`config.mk`:
```
export PLATFORM = ihp-sg13g2
export DESIGN_NAME = pc_unit
export DESIGN_NICKNAME = d
export VERILOG_FILES = /design/src/rtl/pc_unit_pkg.sv /design/src/rtl/pc_unit_branch_lut.sv /design/src/rtl/pc_unit.sv
export SDC_FILE = /design/constraint.sdc
export NUM_CORES = 1
export LEC_CHECK = 0
export BUFFER_PORTS_ARGS = -buffer_cell sg13g2_buf_2
export CAP_MARGIN = 5
export CELL_PAD_IN_SITES_DETAIL_PLACEMENT = 0
export CELL_PAD_IN_SITES_GLOBAL_PLACEMENT = 1
export CORE_MARGIN = 25
export CORE_UTILIZATION = 36
export DETAILED_ROUTE_END_ITERATION = 10
export GPL_TIMING_DRIVEN = 1
export PLACE_DENSITY_LB_ADDON = 0.1
export SLEW_MARGIN = 20
export SYNTH_ARGS = -nofsm -noshare
export SYNTH_HDL_FRONTEND = slang
export SYNTH_SLANG_ARGS = --single-unit
```
`constraint.sdc`:
```
create_clock -name clk -period 0.95 [get_ports clk]
set_input_delay 0.095 -clock clk [delete_from_list [all_inputs] [get_ports clk]]
set_output_delay 0.095 -clock clk [all_outputs]
set_load 0.005 [all_outputs]
```
`src/rtl/pc_unit_pkg.sv`:
```
// Shared definitions for the program counter / sequencer stage.
// Branch targets live here so programs only change this file.
package pc_unit_pkg;

  localparam int PC_W      = 10;
  localparam int LUT_AW    = 5;
  localparam int LUT_DEPTH = 1 << LUT_AW;

  typedef enum logic [1:0] {
    IDLE = 2'd0,
    RUN  = 2'd1,
    HALT = 2'd2
  } PcState;

  // Absolute PC_W-bit targets; unused entries are zero
  localparam logic [PC_W-1:0] BRANCH_TARGETS [0:LUT_DEPTH-1] = '{
    10'd0,   10'd5,   10'd7,   10'd40,
    10'd12,  10'd0,   10'd0,   10'd1023,
    10'd0,   10'd100, 10'd0,   10'd0,
    10'd0,   10'd0,   10'd0,   10'd0,
    10'd0,   10'd513, 10'd0,   10'd0,
    10'd0,   10'd0,   10'd0,   10'd0,
    10'd0,   10'd0,   10'd0,   10'd0,
    10'd0,   10'd0,   10'd0,   10'd1
  };

endpackage

```
`src/rtl/pc_unit_branch_lut.sv`:
```
// Combinational branch-target lookup.
// Indexes the package target table with the instruction field.
module branch_lut
  import pc_unit_pkg::*;
(
  input  logic [LUT_AW-1:0] target_sel,
  output logic [PC_W-1:0]   target
);

  assign target = BRANCH_TARGETS[target_sel];

endmodule

```
`src/rtl/pc_unit.sv`:
```
// Program counter and start/run/halt sequencer.
// Optional PC_CYCLE_COUNT_EN adds a saturating RUN-cycle counter.
module pc_unit
  import pc_unit_pkg::*;
(
  input  logic              clk,
  input  logic              reset,
  input  logic              start_in,
  input  logic              halt_in,
  input  logic              jump_in,
  input  logic              branch_in,
  input  logic [7:0]        cond_in,
  input  logic [LUT_AW-1:0] target_sel,
  output logic [PC_W-1:0]   pc_out,
  output logic              done_out
`ifdef PC_CYCLE_COUNT_EN
  ,
  output logic [15:0]       cycle_cnt_out
`endif
);

  PcState          state, state_nx;
  logic [PC_W-1:0] pc_nx;
  logic            done_nx;
  logic [PC_W-1:0] target;

  branch_lut u_lut (
    .target_sel (target_sel),
    .target     (target)
  );

  always_ff @(posedge clk) begin
    if (reset) begin
      state    <= IDLE;
      pc_out   <= '0;
      done_out <= 1'b0;
    end else begin
      state    <= state_nx;
      pc_out   <= pc_nx;
      done_out <= done_nx;
    end
  end

  always_comb begin
    state_nx = state;
    pc_nx    = pc_out;
    done_nx  = done_out;
    unique case (state)
      IDLE: begin
        pc_nx   = '0;
        done_nx = 1'b0;
        if (start_in) state_nx = RUN;
      end
      RUN: begin
        done_nx = 1'b0;
        if (halt_in) begin
          state_nx = HALT;
          done_nx  = 1'b1;
        end else if (jump_in) begin
          pc_nx = target;
        end else if (branch_in && cond_in != 8'd0) begin
          pc_nx = target;
        end else begin
          pc_nx = pc_out + PC_W'(1);
        end
      end
      HALT: begin
        done_nx = 1'b1;
        if (start_in) begin
          state_nx = RUN;
          pc_nx    = '0;
          done_nx  = 1'b0;
        end
      end
      default: begin
        state_nx = IDLE;
        pc_nx    = '0;
        done_nx  = 1'b0;
      end
    endcase
  end

`ifdef PC_CYCLE_COUNT_EN
  // Restart clears; the count of a halted program stays readable
  always_ff @(posedge clk) begin
    if (reset) begin
      cycle_cnt_out <= '0;
    end else if (state != RUN && state_nx == RUN) begin
      cycle_cnt_out <= '0;
    end else if (state == RUN && cycle_cnt_out != 16'hFFFF) begin
      cycle_cnt_out <= cycle_cnt_out + 16'd1;
    end
  end
`endif

endmodule

```
==> results of run 1 <==
-- worst max-delay path: stages (launching register included) --
cell,delay (ns)
sg13g2_dfrbpq_1,0.20
sg13g2_nand2b_2,0.12
sg13g2_or4_1,0.19
sg13g2_nor2_2,0.10
sg13g2_buf_8,0.11
sg13g2_nand3_1,0.07
sg13g2_nand4_1,0.06
-- through the flow --
step	util	setup WS (ns)	instances	hold WS [ns]	setup TNS (ns)
after global placement	0.5031	-0.04239	186	0.2627	-0.1449
after global routing	0.5216	-0.1192	191	0.06483	-0.7793
after floorplan	-	0.02710	136	0.1509	0
final	0.5216	-0.03161	191	0.08494	-0.1100
after detailed placement	0.5031	-0.08071	186	0.2658	-0.4038
after CTS	0.5117	-0.06347	190	0.06319	-0.2705
-- layout make-up --
class,count,area share
clock buffers,3,0.01183
clock inverters,1,0.002366
inverters,7,0.01656
multi-input cells,99,0.4369
flip-flops and latches,13,0.2784
tie cells,13,0.04101
repair buffers,55,0.2129
-- registers in the layout, summed over array words and instances, names as in the netlist --
register	count
state	2
done_out	1
pc_out	10
-- cells by family after synthesis --
family,Yosys count,share of synthesized area
and+or+nand+nor,75,0.4246
AOI/OAI and AO/OA,22,0.1319
DFF,13,0.3707
buffers and inverters,11,0.05175
xor gates and xnor gates,2,0.01690
other,1,0.004225
-- cells in the final DEF (no fill, tap or decap), drive strengths merged, types with 2 or more instances in the layout --
| cell | instances |
|---|---|
| a22oi | 7 |
| buf | 58 |
| nor2 | 13 |
| dfrbpq | 13 |
| and2 | 4 |
| nor2b | 4 |
| or4 | 2 |
| nor4 | 2 |
| nand3 | 15 |
| tiehi | 13 |
| or3 | 2 |
| a21oi | 2 |
| xnor2 | 2 |
| inv | 8 |
| o21ai | 11 |
| nand4 | 13 |
| nor3 | 4 |
| nand2 | 11 |
-- timing repair --
item / CTS / global route
hold endpoints to repair: 0 / 0
setup endpoints to repair: 9 / 10
gates resized for setup: 3 / 6
setup buffers: 0 / 1
pin swaps: 1 / 6
cloned: 0 / 0
-- worst max path at each step --
stage                          start        end  cells past startpoint
after CTS                   state[1]  pc_out[7]                      6
after global routing        state[1]  pc_out[6]                      6
final                       state[1]  pc_out[7]                      6
after floorplan           cond_in[2]  pc_out[7]                      6
after detailed placement  cond_in[2]  pc_out[6]                      7
after global placement      state[1]  pc_out[5]                      6
-- power by group through the flow --
stage                     registers [mW]  logic [mW]  clock network (mW)
after floorplan                    0.764      0.0665                   0
after global placement             0.763       0.123                   0
after detailed placement           0.763       0.125                   0
after CTS                          0.745       0.127               0.190
after global routing               0.745       0.150               0.210
final                              0.748       0.134               0.177
-- metal layers --
metal / global-route usage / vias up
Metal5: 0 / -
Metal1: - / 583
Metal2: 0.09571 / 477
Metal3: 0.06631 / 32
Metal4: 0.003988 / 2
==> flow_summary.json, run 1 <==
{
  "max-slew-margin-rel": 0.9156,
  "first_iter_violations": 46,
  "final_critical_path_setup_slack_ns": -0.03161,
  "num_antenna_cells": 0,
  "die_height_um": 119.1,
  "power-per-cell-area_nw_per_um2": 460.1,
  "leakagePower_nw": 138.8,
  "power_report.internal_total_mw": 0.8705,
  "drt-metal2-wl_um": 2091,
  "cts_tree": "built",
  "max-cap-violations": 0,
  "critPathKind": "flip-flop to flip-flop",
  "reg2reg_depth": 6,
  "total_switching_power_mw": 0.1880,
  "fin_skew_ns": 0.003493,
  "maxClockFrequency_mhz": 1019,
  "synth_largest_area_cell": "sg13g2_dfrbpq_1",
  "hpwl_detailed_um": 3417,
  "amount_of_wire_on_metal3_after_detailed_routing_um": 1836,
  "tapCellCount": 0,
  "reg2reg_slack_ns": -0.03,
  "fp.dieArea_um2": 14180,
  "area_delta_synth_final_pct": 33.90,
  "synth_area_leaders": "sg13g2_dfrbpq_1, sg13g2_nand4_1, sg13g2_nand3_1, sg13g2_o21ai_1, sg13g2_nor2_1",
  "synth-seq-area-share": 0.3707,
  "cts.clk_slew.worst_paths_ns": 0.08,
  "grt_util_all_layers": 0.04056,
  "worstHoldStart": "reset",
  "timing.critical_path.arrival_ns": 1.03,
  "cts.sinks": 13,
  "num-fill-cells": 285,
  "grt_pass1_vias": 1111,
  "global_route_wire_length_before_repair_um": 6451,
  "cts_htree_levels": 1,
  "yosysTopAreaCellShare": 0.3707,
  "drive_above_1_share": 0.2565,
  "io_pins": 30,
  "rows": 17,
  "multi_input_area_um2": 1005,
  "drt_drc_violations_left": 0,
  "seq_power_share": 0.707,
  "synth-main-ff-cell": "sg13g2_dfrbpq_1",
  "p_total_mw": 1.059,
  "initial_core_util": 0.3896,
  "finalNetCount": 211,
  "flops_latches_synth": 13,
  "total_wire_length_um": 4096,
  "number_of_max_fanout_violations_in_the_final_report": 0,
  "timing.rr.end": "pc_out[7]",
  "wl_per_cell_um": 21.45,
  "min-delay-path-class": "input port to flip-flop",
  "swShare": 0.1776,
  "routed-via-count": 1094,
  "detail-route-antenna-nets": 0,
  "critical_path_maximum_fanout": 8,
  "combinational_fraction_of_design_power": 0.126,
  "maxSlewViolCount": 0,
  "synthesis.area_um2": 1718,
  "core_region_area_um2": 4411,
  "yosys_warnings": 1,
  "post-route-period-util": 1.033,
  "tightestPinTransition_ns": 0.2115,
  "dpl_cell_area_um2": 2219,
  "critical_path_required_ns": 1.00,
  "grt_antenna_before_repair": 0,
  "post_layout_min_period_ns": 0.9816,
  "area.sequential_um2": 640.5,
  "synthesis.instances": 124,
  "report.final.setup_viol": 5,
  "gp_congestion": 0.5479,
  "ctsLongestPathBuffers": 2,
  "status": "complete, but fails checks",
  "die_w_um": 119.1,
  "cts-buffers-inserted": 3,
  "failing_checks": "setup timing",
  "crit_path_start_kind": "flip-flop",
  "power.share.clock": 0.167,
  "ir_drop_v": 0.004112,
  "maximum_number_of_pins_on_one_net_before_global_route_repair": 9,
  "hold-path-cell-count": 2,
  "grt_remaining_overflow": 0,
  "post-synth-top-count-cell": "sg13g2_nand3_1",
  "final_area_um2": 2301,
  "capturing_element_type_of_the_critical_path": "flip-flop",
  "number_of_vias_per_cell": 5.728,
  "detailedRoute.firstPassIterationCount": 4,
  "place.port_buffers": 29,
  "hold_viol": 0,
  "whs_endpoint": "done_out",
  "detailroute.wirelength.metal4_um": 168,
  "synthDistinctLibCells": 30,
  "reg2reg_from": "state[1]",
  "rsz0062_at_grt": "true",
  "syn-mean-instance-area_um2": 13.86,
  "cts-root-buf": "sg13g2_buf_2",
  "synth_top_cells_by_count": "sg13g2_nand3_1, sg13g2_dfrbpq_1, sg13g2_nand4_1",
  "cts_hold_buf": 0,
  "worstSkewPairLatency_ns": 0.17
}
No activity file was read; power rests on OpenSTA's default activity.
==> run 2: changes to the inputs <==
- SKIP_LAST_GASP: not set -> 1
==> run 2 against run 1 <==
Compared with the run above:
- the flow still finishes with violations (setup timing)
- combinational power about the same
- sequential cell count unchanged
- non-clock buffer count increased by 1
- clock skew about the same
- via count decreased by 2.2%
- first-iteration DRC count increased by 11%
- global-route usage unchanged
- sequential power about the same
- die area unchanged
- wire length decreased by 0.59%
==> flow_summary.json, run 2 (synthesis results as in run 1) <==
{
  "die_height_um": 119.1,
  "timing.critical_path.arrival_ns": 1.03,
  "cts.sinks": 13,
  "gp_congestion": 0.5479,
  "num_antenna_cells": 0,
  "grt_antenna_before_repair": 0,
  "min-delay-path-class": "input port to flip-flop",
  "initial_core_util": 0.3896,
  "first_iter_violations": 51,
  "hpwl_detailed_um": 3417,
  "cts_htree_levels": 1,
  "top_register_by_number_of_flip_flops": "pc_out",
  "detailedRoute.firstPassIterationCount": 4,
  "largest_registers": "pc_out: 10 flops, state: 2 flops, done_out: 1 flops",
  "wl_per_cell_um": 21.21,
  "core_region_area_um2": 4411,
  "io_pins": 30,
  "hold_viol": 0,
  "detailroute.wirelength.metal4_um": 59,
  "amount_of_wire_on_metal3_after_detailed_routing_um": 1828,
  "leading_cell_type_in_the_layout_fill_and_taps_excluded": "sg13g2_buf_2",
  "maximum_number_of_pins_on_one_net_before_global_route_repair": 9,
  "number_of_max_fanout_violations_in_the_final_report": 0,
  "worstSkewPairLatency_ns": 0.17,
  "cts-root-buf": "sg13g2_buf_2",
  "ir_drop_v": 0.004097,
  "leakagePower_nw": 138.8,
  "tightestPinTransition_ns": 0.2008,
  "post-route-period-util": 1.037,
  "max-slew-margin-rel": 0.9199,
  "tapCellCount": 0,
  "max_reg_flops": 10,
  "report.final.setup_viol": 6,
  "place.port_buffers": 29,
  "dpl_cell_area_um2": 2219,
  "grt_pass1_vias": 1111,
  "final_critical_path_setup_slack_ns": -0.03511,
  "cts.clk_slew.worst_paths_ns": 0.08,
  "drive_above_1_share": 0.2500,
  "number_of_vias_per_cell": 5.573,
  "maxClockFrequency_mhz": 1015,
  "die_w_um": 119.1,
  "cts-buffers-inserted": 3,
  "final_area_um2": 2306,
  "finalNetCount": 212,
  "total_wire_length_um": 4072,
  "fp.dieArea_um2": 14180,
  "rows": 17,
  "capturing_element_type_of_the_critical_path": "flip-flop",
  "drt-metal2-wl_um": 2184,
  "grt_util_all_layers": 0.04056,
  "rsz0062_at_grt": "true",
  "holdWs_ns": 0.08441,
  "num-fill-cells": 282,
  "failing_checks": "setup timing",
  "routed-via-count": 1070,
  "status": "complete, but fails checks",
  "critical_path_required_ns": 1.00,
  "critPathKind": "flip-flop to flip-flop",
  "post_layout_min_period_ns": 0.9851,
  "ctsLongestPathBuffers": 2,
  "area_delta_synth_final_pct": 34.21,
  "maxSlewViolCount": 0,
  "power-per-cell-area_nw_per_um2": 459.0,
  "max-cap-violations": 0,
  "global_route_wire_length_before_repair_um": 6451,
  "grt_remaining_overflow": 0,
  "detail-route-antenna-nets": 0,
  "crit_path_start_kind": "flip-flop",
  "drt_drc_violations_left": 0,
  "fin_skew_ns": 0.003462,
  "critical_path_maximum_fanout": 8,
  "final_cell_mix": "sg13g2_buf_2, sg13g2_buf_1, sg13g2_nand3_1, sg13g2_nand4_1, sg13g2_tiehi",
  "cts_tree": "built"
}
==> run 2: metal layers <==
| metal | up-vias | part of all wire | global-route usage |
|---|---|---|---|
| Metal1 | 585 | - | - |
| Metal3 | 14 | 0.45 | 0.06631 |
| Metal2 | 471 | 0.54 | 0.09571 |
| Metal4 | 0 | 0.014 | 0.003988 |
| Metal5 | - | 0 | 0 |
==> run 2: repair_timing <==
item | in CTS | in global routing
endpoints found under the setup margin | 9 | 10
setup buffers | 0 | 2
resized for setup | 1 | 7
pin swaps | 0 | 7
cloned | 0 | 0
hold buffers | 0 | 0
==> run 2: path summary, 6_finish.rpt <==
check               to  slack (ns)  cells after the start      start
min           done_out        0.08                      2      reset
min reg2reg  pc_out[8]        0.34                      2  pc_out[8]
max          pc_out[7]       -0.04                      6   state[1]
max reg2reg  pc_out[7]       -0.04                      6   state[1]
==> run 2: worst max-delay path: stages (launching register included) <==
cell             delay [ns]
sg13g2_dfrbpq_1        0.20
sg13g2_nand2b_2        0.12
sg13g2_or4_1           0.19
sg13g2_nor2_2          0.11
sg13g2_buf_8           0.11
sg13g2_nand3_1         0.07
sg13g2_nand4_1         0.06
==> run 2: layout make-up <==
type / count / area (µm²) / area share
multi-input combinational: 99 / 1005 / 0.4359
sequential: 13 / 638.7 / 0.2769
timing repair buffer: 56 / 497.1 / 0.2156
tie: 13 / 94.35 / 0.04091
inverter: 7 / 38.10 / 0.01652
clock buffer: 3 / 27.22 / 0.01180
clock inverter: 1 / 5.443 / 0.002360
==> run 2: where the power goes <==
part	internal, mW	total [mW]	switching, mW
combinational	0.0588	0.133	0.0745
clock	0.0667	0.177	0.111
sequential	0.745	0.748	0.00301
==> run 2: stage by stage <==
| stage | setup WS [ns] | util | TNS, ns | power (mW) | instances |
|---|---|---|---|---|---|
| after floorplan | 0.02710 | - | 0 | 0.8304 | 136 |
| after global routing | -0.1195 | 0.5228 | -0.7945 | 1.104 | 192 |
| final | -0.03511 | 0.5228 | -0.1273 | 1.058 | 192 |
| after global placement | -0.04239 | 0.5031 | -0.1449 | 0.8855 | 186 |
| after detailed placement | -0.08071 | 0.5031 | -0.4038 | 0.8881 | 186 |
| after CTS | -0.06348 | 0.5109 | -0.2795 | 1.061 | 190 |
